<file path="src/rtl/instr_decode.sv">
`default_nettype none
// instr_decode: decode/issue stage feeding execute. Registered one-hot op flags, operands and
// forwarding-hazard flags; handles branch flush, store-data stall and sticky halt.
module instr_decode #(
    parameter int DATA_W      = 16,
    parameter int ADDR_W      = 16,
    parameter int STORE_STALL = 2
) (
    input  logic              clk,
    input  logic              rst,
    input  logic              instr_valid,
    input  logic [31:0]       instr_word,
    output logic              instr_ready,
    input  logic              flush,
    output logic [3:0]        rs1_addr,
    output logic [3:0]        rs2_addr,
    input  logic [DATA_W-1:0] rs1_data,
    input  logic [DATA_W-1:0] rs2_data,
    output logic              is_add,
    output logic              is_sub,
    output logic              is_and,
    output logic              is_or,
    output logic              is_gt,
    output logic              is_eq,
    output logic              is_mem_write,
    output logic              is_mem_read,
    output logic              is_reg_write,
    output logic              is_branch,
    output logic              is_halt,
    output logic [DATA_W-1:0] val1,
    output logic [DATA_W-1:0] val2,
    output logic [DATA_W-1:0] val3,
    output logic              is_val1_data_hazard,
    output logic              is_val2_data_hazard,
    output logic              is_mem_data_hazard,
    output logic              illegal_instr
);
    localparam int CNT_W = (STORE_STALL > 1) ? $clog2(STORE_STALL) : 1;
    localparam int TGT_W = (ADDR_W < DATA_W) ? ADDR_W : DATA_W;
    localparam logic [DATA_W-1:0] TGT_MASK = {DATA_W{1'b1}} >> (DATA_W - TGT_W);

    typedef enum logic [1:0] {
        ST_RUN    = 2'd0,
        ST_STALL  = 2'd1,
        ST_HALTED = 2'd2
    } state_t;

    state_t            state;
    logic [CNT_W-1:0]  stall_cnt;
    logic [31:0]       held_word;
    logic              trk_valid;
    logic              trk_load;
    logic [3:0]        trk_rd;
    logic [9:0]        op_flags;

    logic [31:0]       cur_word;
    logic [3:0]        op;
    logic [3:0]        rd;
    logic [DATA_W-1:0] imm;

    // While stalled, the held store drives the regfile addresses so its data is read fresh.
    assign cur_word = (state == ST_STALL) ? held_word : instr_word;
    assign op       = cur_word[31:28];
    assign rd       = cur_word[27:24];
    assign rs1_addr = cur_word[23:20];
    assign rs2_addr = cur_word[19:16];
    assign imm      = DATA_W'(cur_word[15:0]);

    assign instr_ready = rst & (flush | (state == ST_RUN));

    // op_flags order: add, sub, and, or, gt, eq, mem_write, mem_read, reg_write, branch
    logic [9:0]        dec_flags;
    logic              dec_halt;
    logic              dec_illegal;
    logic              uses_rs1;
    logic              val2_rs2;
    logic [DATA_W-1:0] dec_val2;
    logic [DATA_W-1:0] dec_val3;

    always_comb begin
        dec_flags   = '0;
        dec_halt    = 1'b0;
        dec_illegal = 1'b0;
        uses_rs1    = 1'b0;
        val2_rs2    = 1'b0;
        dec_val2    = '0;
        dec_val3    = '0;
        case (op)
            4'h1, 4'h2, 4'h3, 4'h4, 4'h5, 4'h6: begin
                dec_flags        = 10'b0000000010;
                dec_flags[10-op] = 1'b1;
                uses_rs1 = 1'b1;
                val2_rs2 = 1'b1;
                dec_val2 = rs2_data;
                dec_val3 = DATA_W'(rd);
            end
            4'h7, 4'h8: begin
                dec_flags = (op == 4'h8) ? 10'b1000000110 : 10'b1000000010;
                uses_rs1  = 1'b1;
                dec_val2  = imm;
                dec_val3  = DATA_W'(rd);
            end
            4'h9: begin
                dec_flags = 10'b1000001000;
                uses_rs1  = 1'b1;
                dec_val2  = imm;
                dec_val3  = rs2_data;
            end
            4'hA, 4'hB: begin
                dec_flags = (op == 4'hA) ? 10'b0000010001 : 10'b0000100001;
                uses_rs1  = 1'b1;
                val2_rs2  = 1'b1;
                dec_val2  = rs2_data;
                dec_val3  = imm & TGT_MASK;
            end
            4'hC, 4'hD, 4'hE: dec_illegal = 1'b1;
            4'hF:             dec_halt    = 1'b1;
            default: ;
        endcase
    end

    logic haz1;
    logic haz2;
    logic store_hold;
    logic issue;

    assign haz1       = trk_valid & uses_rs1 & (rs1_addr == trk_rd);
    assign haz2       = trk_valid & val2_rs2 & (rs2_addr == trk_rd);
    assign store_hold = (STORE_STALL != 0) && (op == 4'h9) && trk_valid && (rs2_addr == trk_rd);
    assign issue      = (state == ST_STALL) ? (stall_cnt == '0)
                                            : ((state == ST_RUN) && instr_valid && !store_hold);

    assign {is_add, is_sub, is_and, is_or, is_gt, is_eq,
            is_mem_write, is_mem_read, is_reg_write, is_branch} = op_flags;

    always_ff @(posedge clk or negedge rst) begin
        if (!rst) begin
            state               <= ST_RUN;
            stall_cnt           <= '0;
            held_word           <= '0;
            trk_valid           <= 1'b0;
            trk_load            <= 1'b0;
            trk_rd              <= '0;
            op_flags            <= '0;
            is_halt             <= 1'b0;
            illegal_instr       <= 1'b0;
            val1                <= '0;
            val2                <= '0;
            val3                <= '0;
            is_val1_data_hazard <= 1'b0;
            is_val2_data_hazard <= 1'b0;
            is_mem_data_hazard  <= 1'b0;
        end else if (flush) begin
            state               <= ST_RUN;
            stall_cnt           <= '0;
            trk_valid           <= 1'b0;
            op_flags            <= '0;
            is_halt             <= 1'b0;
            illegal_instr       <= 1'b0;
            val1                <= '0;
            val2                <= '0;
            val3                <= '0;
            is_val1_data_hazard <= 1'b0;
            is_val2_data_hazard <= 1'b0;
            is_mem_data_hazard  <= 1'b0;
        end else begin
            op_flags            <= issue ? dec_flags : '0;
            val1                <= (issue && uses_rs1) ? rs1_data : '0;
            val2                <= issue ? dec_val2 : '0;
            val3                <= issue ? dec_val3 : '0;
            illegal_instr       <= issue & dec_illegal;
            is_halt             <= (issue & dec_halt) | (state == ST_HALTED);
            is_val1_data_hazard <= issue & haz1;
            is_val2_data_hazard <= issue & haz2;
            is_mem_data_hazard  <= issue & trk_load & (haz1 | haz2);
            trk_valid           <= issue & dec_flags[1];
            trk_rd              <= rd;
            trk_load            <= dec_flags[2];
            case (state)
                ST_RUN: begin
                    if (instr_valid && store_hold) begin
                        held_word <= instr_word;
                        stall_cnt <= CNT_W'(STORE_STALL - 1);
                        state     <= ST_STALL;
                    end else if (issue && dec_halt) begin
                        state <= ST_HALTED;
                    end
                end
                ST_STALL: begin
                    if (stall_cnt == '0) begin
                        state <= ST_RUN;
                    end else begin
                        stall_cnt <= stall_cnt - CNT_W'(1);
                    end
                end
                default: ;
            endcase
        end
    end
endmodule
`default_nettype wire
</file>
<file path="config.mk">
export PLATFORM = asap7
export DESIGN_NAME = instr_decode
export DESIGN_NICKNAME = d
export VERILOG_FILES = /design/src/rtl/instr_decode.sv
export SDC_FILE = /design/constraint.sdc
export NUM_CORES = 1
export LEC_CHECK = 0
export BUFFER_PORTS_ARGS = -buffer_cell BUFx4_ASAP7_75t_R
export CAP_MARGIN = 20
export CORE_MARGIN = 1
export CORE_UTILIZATION = 50
export CORNER = BC
export DETAILED_ROUTE_END_ITERATION = 6
export PLACE_DENSITY = 0.76
export SLEW_MARGIN = 20
export SYNTH_ARGS = -nofsm -noshare
export SYNTH_HDL_FRONTEND = slang
export SYNTH_SLANG_ARGS = --single-unit
</file>
<file path="constraint.sdc">
# times in ps, capacitances in fF
create_clock -name clk -period 300 [get_ports clk]
set_input_delay 60 -clock clk [delete_from_list [all_inputs] [get_ports clk]]
set_output_delay 60 -clock clk [all_outputs]
set_load 0.5 [all_outputs]
</file>
* After elaboration in Yosys (flattened, before gate mapping) *
Index checks and enable logic that the tools add are counted.

storage, ports and cells
  register bits = 104
  logic and storage cells = 116

operators by class
  add/sub/neg operators = 2
  $lt $le $gt $ge = 2
  eq/ne operators = 22
  multiplexer cells = 36
  bitwise logic cells = 17
  reductions and logical operators = 22

operators with widths
  kind                   count
  $mux W16               6
  $pmux W16 S3           1
  $pmux W10 S4           1
  $eq A4 B4 Y1 const B   8
  $ge A32 B1 Y1 const B  1
  $lt A32 B5 Y1 const B  1
  $mux W32               1
  $pmux W16 S2           1
  $mux W10               2
  $eq A4 B3 Y1 const B   4
  $reduce_or A8 Y1       2
  $mux W1                15
  $and A1 B1 Y1          12
  $reduce_or A11 Y1      1
  $eq A4 B2 Y1 const B   2
  $eq A4 B4 Y1           2
  $logic_and A1 B1 Y1    8
  $mux W2                4
  $mux W6                1
  $reduce_and A3 Y1      2
  $reduce_or A3 Y1       2
  $reduce_or A6 Y1       1
  $sub A4 B4 Y5 const A  1
  $demux W1 S4           1
  17 further kinds       21

* Logic depth before layout (Yosys ltp) *
  depth in word-level cells = 13
  depth in mapped cells = 10
  depth with buffers taken out = 7

* Worst setup path after synthesis *
No wires, ideal clock.

  kind = register -> output
  start = register state[0]
  end = output rs2_addr[1]
  data arrival time = 182.1 ps
  path slack = 57.9 ps
  stages on the path, launching flop included = 9
  path buffers = 4
  path through = DFFASRHQNx1 -> INVx3 -> NAND2x2 -> BUFx4f -> BUFx3 -> BUFx2 -> NOR2x1 -> AO21x1 -> BUFx2

between the ends
  longest elaborated chain between the ends = 2

ends and longest elaborated chain
  item                    line  RTL
  start, declared         48    state_t state;
  start signal, assigned  138   state <= ST_RUN;
  start signal, assigned  154   state <= ST_RUN;
  start signal, assigned  184   state <= ST_STALL;
  $eq A2 B1 Y1            62    assign cur_word = (state == ST_STALL) ? held_word : instr_word;
  $mux W32                62
  end, declared           16    output logic [3:0] rs2_addr,

Every way passes these cells.

* Worst setup path after layout *
  start = register state[1]
  end = register held_word[8]

between the ends
  longest elaborated chain between the ends = 7
  elaborated cells between the ends (all ways) = 9
  classes of those cells = eq/ne: 3; mux: 1; reduce/logical: 5

ends and longest elaborated chain
  item                                    line  RTL
  $eq A2 B1 Y1                            62
  $mux W32                                62
  $eq A4 B4 Y1                            129   assign store_hold = (STORE_STALL != 0) && (op == 4'h9) && trk_valid && (rs2_addr == trk_rd);
  $logic_and A1 B1 Y1 (2 in series)       129
  $logic_and A1 B1 Y1                     181   if (instr_valid && store_hold) begin
  $reduce_and A3 Y1 (no source line) (*)  n/a
  end signal, assigned                    182   held_word <= instr_word;
  end, declared                           50    logic [31:0] held_word;

Mark *: on every way between the ends. The rest lies on a longest branch, timed or not.
A chain may end at the register's enable or synchronous reset.

==> metrics.sh <==
STATUS='completed'
COUNT_OF_PINS_OVER_THEIR_SLEW_LIMIT=0
POSTSYNTHAREAPERCELL_UM2=0.145
IO_BUFFER_COUNT=139
FINALNONFILLERCELLS=860
CTS.HOLD.BUFFERS_ADDED=0
IOS=140
CRITPATHKIND='reg2reg'
FINALHOLDWORSTSLACK_PS=22.4
FINAL_DESIGN_AREA_NO_FILL_UM2=98.7
INITIAL_DRT_MARKERS=213
SWITCHING_SHARE_PCT=30.5
DETAILEDROUTE.FIRSTPASSITERATIONCOUNT=3
ACHIEVABLE-FREQUENCY_MHz=3420
ROUTE.VIAS.TOTAL=5586
AREA_POST_PLACEMENT_UM2=96.6
MIN_PERIOD_OVER_PERIOD_PCT=97.5
SHARE_COMB_OF_TOTAL_POWER_PCT=19.8
CLOCKBUFFERDEPTH=2
MAXIMUM_CELL_STAGE_DELAY_ALONG_THE_CRITICAL_PATH_PS=62
MULTI_INPUT_COMB_AREA_UM2=31.4
ANT_NETS=0
AREA_GROWTH_PCT=26.1
POWER.STATIC_LEAKAGE_nW=51.5
ROUTABILITYCONGESTION=0.577
CLK_PIN_SLEW_WORST_PATHS_PS=23
NUMBER_OF_STANDARD_CELL_ROWS_IN_THE_FLOORPLAN=46
DIE_W_UM=14.5
TIMING.CRITICAL_PATH.BUF_INV=2
GRT_REMAINING_OVERFLOW=0
LAYOUT-DRIVE-GT1-SHARE_PCT=37.2
FILLER_CELL_COUNT=840
CRIT_ARRIVAL_PS=328
GRT_SETUP_UNREPAIRED='no'
CP_MAX_FO=48
NETS_FINISH=831
ROUTED_WL_UM=1590
MAX_SLEW_MARGIN_PCT=44.3
FIRST_GLOBAL_VIAS=5115
FIN_WS_PS=7.55
WORSTSETUPSTARTPOINTTYPE='flop'
PERIOD_MINUS_SLACK_PS=292
CLOCK_POWER_SHARE_PCT=37.2
REMAINING_DRCS=0
POST_CTS_RESIZED=0
GRT_UTIL_ALL_LAYERS_PCT=9.24
HOLD_VIOL=0
CRITICAL_PATH.SLOWEST_CELL='DFFASRHQNx1_ASAP7_75t_R'
INITIAL_CORE_UTIL_PCT=50.5
SEQ_AREA_UM2=39.0
REPORT.POWER.TOTAL_mW=0.843
CRIT_FAMILY='simple AND/OR/NAND/NOR gates'
HEIGHT_OF_THE_DIE_UM=14.5
CRITICAL_PATH.CELL_CHAIN='BUFx3 > AND3x1 > OR4x1 > AO21x1 > OR3x2 > BUFx6f > NAND2x1 > OA21x2'
NUMPLACEDINSTANCES=843
WL_PER_CELL_UM=1.85
ASYNC_FLOP_SHARE_PCT=100
WORST_HOLD_CLASS='in2reg'
WORSTSETUPENDPOINTTYPE='flop'
TOTAL_DIE_AREA_UM2=210
TIGHTESTPINTRANSITION_PS=178
CTS_ROOT_BUFFER='BUFx4_ASAP7_75t_R'
POWER-PER-CELL-AREA_nW_PER_UM2=8540
YOSYS.AREA.TOP_TYPE_SHARE_PCT=49.9
DETAILEDPLACEMENTHPWL_UM=1230
CTS_BUFFERS=9
DPL_WORST_SLACK_PS=22.1
N_ANTENNA_CELL=0
LARGEST_NET_DEGREE_AT_THE_START_OF_GLOBAL_ROUTING=104
MAX_CAP_VIOL_COUNT=0
SYNTH.CELL_AREA_UM2=78.2
FIN_SETUP_TNS_PS=0
IRDROPWORSTVDD_mV=2.67
CELLINTERNALPOWER_mW=0.586
PWR-SHARE-SEQ_PCT=43.1
SYNTH_TOP_CELL_BY_AREA='DFFASRHQNx1_ASAP7_75t_R'
SYNTH_SEQ_AREA_SHARE_PCT=49.9
CLK-INSERTION-DELAY-LATE_PS=49
SYNTH.LIB_CELLS_USED.DISTINCT=36
YOSYS-TOP-CELLS-AREA='DFFASRHQNx1_ASAP7_75t_R (50%), OA21x2_ASAP7_75t_R (5.9%), AND2x2_ASAP7_75t_R (5.3%), INVx1_ASAP7_75t_R (4.6%), NAND2x1_ASAP7_75t_R (4.2%)'
REPORT.FINAL.SETUP_VIOL=0
CRITPATHREQUIREDTIME_PS=336
VIAS_PER_CELL=6.50
GLOBAL_ROUTE_WIRE_LENGTH_BEFORE_REPAIR_UM=2510
SYNTH_SEQ_CELLS=103
YOSYSWARNINGS=1
SYNTH-MAIN-FF-CELL='DFFASRHQNx1_ASAP7_75t_R'
POSTSYNTHCELLCOUNT=539
DESIGN.CORE.AREA_UM2=155
HTREEDEPTH=3
TRITONCTS='built'
FINAL_UTIL_PCT=63.7
SWITCHING_POWER_mW=0.257
CLOCK-SKEW-FINAL_PS=3.93
CTS.SINKS=103
==> final timing paths <==
path                                  to          start  slack [ps]  depth (start not counted)
hold reg to reg            held_word[31]  held_word[31]          43                          1
min in group asynchronous        val1[1]            rst          30                          2
max in group asynchronous  held_word[11]            rst         214                          2
hold / removal                   val1[8]    rs1_data[8]          22                          2
setup / recovery            held_word[8]       state[1]           8                          8
setup reg to reg            held_word[8]       state[1]           8                          8
==> Yosys cell counts (5+ instances only) <==
library cell / n
AND3x1_ASAP7_75t_R: 30
AND2x2_ASAP7_75t_R: 47
AO32x1_ASAP7_75t_R: 12
AOI211x1_ASAP7_75t_R: 6
BUFx3_ASAP7_75t_R: 7
OR3x1_ASAP7_75t_R: 5
OA21x2_ASAP7_75t_R: 45
NAND2x1_ASAP7_75t_R: 38
OAI21x1_ASAP7_75t_R: 7
INVx1_ASAP7_75t_R: 82
AND4x1_ASAP7_75t_R: 10
AO21x1_ASAP7_75t_R: 32
OA211x2_ASAP7_75t_R: 8
DFFASRHQNx1_ASAP7_75t_R: 103
BUFx2_ASAP7_75t_R: 20
AO22x1_ASAP7_75t_R: 16
NOR2x1_ASAP7_75t_R: 31
BUFx4f_ASAP7_75t_R: 6
==> state kept, by name (all words and copies together) (netlist names) <==
name and count:
illegal_instr 1, val1 16, val2 16, is_val1_data_hazard 1
val3 16, state 2, stall_cnt 1, held_word 32
is_halt 1, is_val2_data_hazard 1, is_mem_data_hazard 1, trk_load 1
trk_rd 4, op_flags 10
==> timing repair <==
action | 4_1_cts | 5_1_grt
endpoints found under the hold margin | 0 | 0
setup buffers | 0 | 1
endpoints found under the setup margin | 0 | 2
==> placed cells by master (no fill, tap or decap), types with 2 or more instances in the layout <==
| cell type | netlist | layout |
|---|---|---|
| AND2x2_ASAP7_75t_R | 47 | 47 |
| AND3x1_ASAP7_75t_R | 30 | 30 |
| AND4x1_ASAP7_75t_R | 10 | 10 |
| AND5x1_ASAP7_75t_R | 2 | 2 |
| AO21x1_ASAP7_75t_R | 32 | 32 |
| AO222x2_ASAP7_75t_R | 4 | 4 |
| AO22x1_ASAP7_75t_R | 16 | 16 |
| AO32x1_ASAP7_75t_R | 12 | 12 |
| AOI211x1_ASAP7_75t_R | 6 | 6 |
| AOI21x1_ASAP7_75t_R | 2 | 2 |
| BUFx12_ASAP7_75t_R | 0 | 2 |
| BUFx3_ASAP7_75t_R | 7 | 7 |
| BUFx4_ASAP7_75t_R | 0 | 148 |
| BUFx6f_ASAP7_75t_R | 3 | 4 |
| DFFASRHQNx1_ASAP7_75t_R | 103 | 103 |
| INVx1_ASAP7_75t_R | 82 | 82 |
| INVx3_ASAP7_75t_R | 1 | 2 |
| NAND2x1_ASAP7_75t_R | 38 | 38 |
| NOR2x1_ASAP7_75t_R | 31 | 31 |
| OA211x2_ASAP7_75t_R | 8 | 8 |
| OA21x2_ASAP7_75t_R | 45 | 45 |
| OAI21x1_ASAP7_75t_R | 7 | 7 |
| OR2x2_ASAP7_75t_R | 3 | 3 |
| OR3x1_ASAP7_75t_R | 5 | 4 |
| OR4x1_ASAP7_75t_R | 3 | 3 |
| TIEHIx1_ASAP7_75t_R | 1 | 103 |
| XNOR2x2_ASAP7_75t_R | 4 | 4 |
==> routing by layer <==
layer	vias to the layer above	GRT usage, %	wire (um)
M1	2112	-	-
M2	2988	22.0	601
M3	398	17.2	726
M4	88	2.43	179
M5	0	3.97	84
M6	0	0	0
M7	-	0	0
==> worst reg2reg max path: stages (launching register included) <==
cell                     delay, ps
DFFASRHQNx1_ASAP7_75t_R         62
BUFx3_ASAP7_75t_R               32
AND3x1_ASAP7_75t_R              22
OR4x1_ASAP7_75t_R               36
AO21x1_ASAP7_75t_R              20
OR3x2_ASAP7_75t_R               27
BUFx6f_ASAP7_75t_R              21
NAND2x1_ASAP7_75t_R             41
OA21x2_ASAP7_75t_R              18
==> power by group through the flow <==
stage,sequential (mW),clock [mW],combinational (mW)
after floorplan,0.373,0,0.0972
after global placement,0.374,0,0.165
after detailed placement,0.374,0,0.166
after CTS,0.363,0.319,0.167
after global routing,0.364,0.331,0.175
final,0.363,0.313,0.167
==> cells by family after synthesis <==
logic type             after synthesis  synth area share [%]
AND/OR/NAND/NOR                    172                  19.8
flip-flops                         103                  49.9
AO/OA/AOI/OAI                      135                  19.3
buffers and inverters              123                  9.86
other                                1                0.0559
XOR/XNOR                             5                  1.02
==> final cells by class <==
cell class	instances	area share, %
multi-input cells	312	31.9
clock inverters	3	0.266
flip-flops and latches	103	39.6
clock buffers	13	1.65
well taps	92	2.72
repair buffers	150	15.6
tie cells	103	4.57
inverters	84	3.77
No activity file was read; power rests on OpenSTA's default activity.
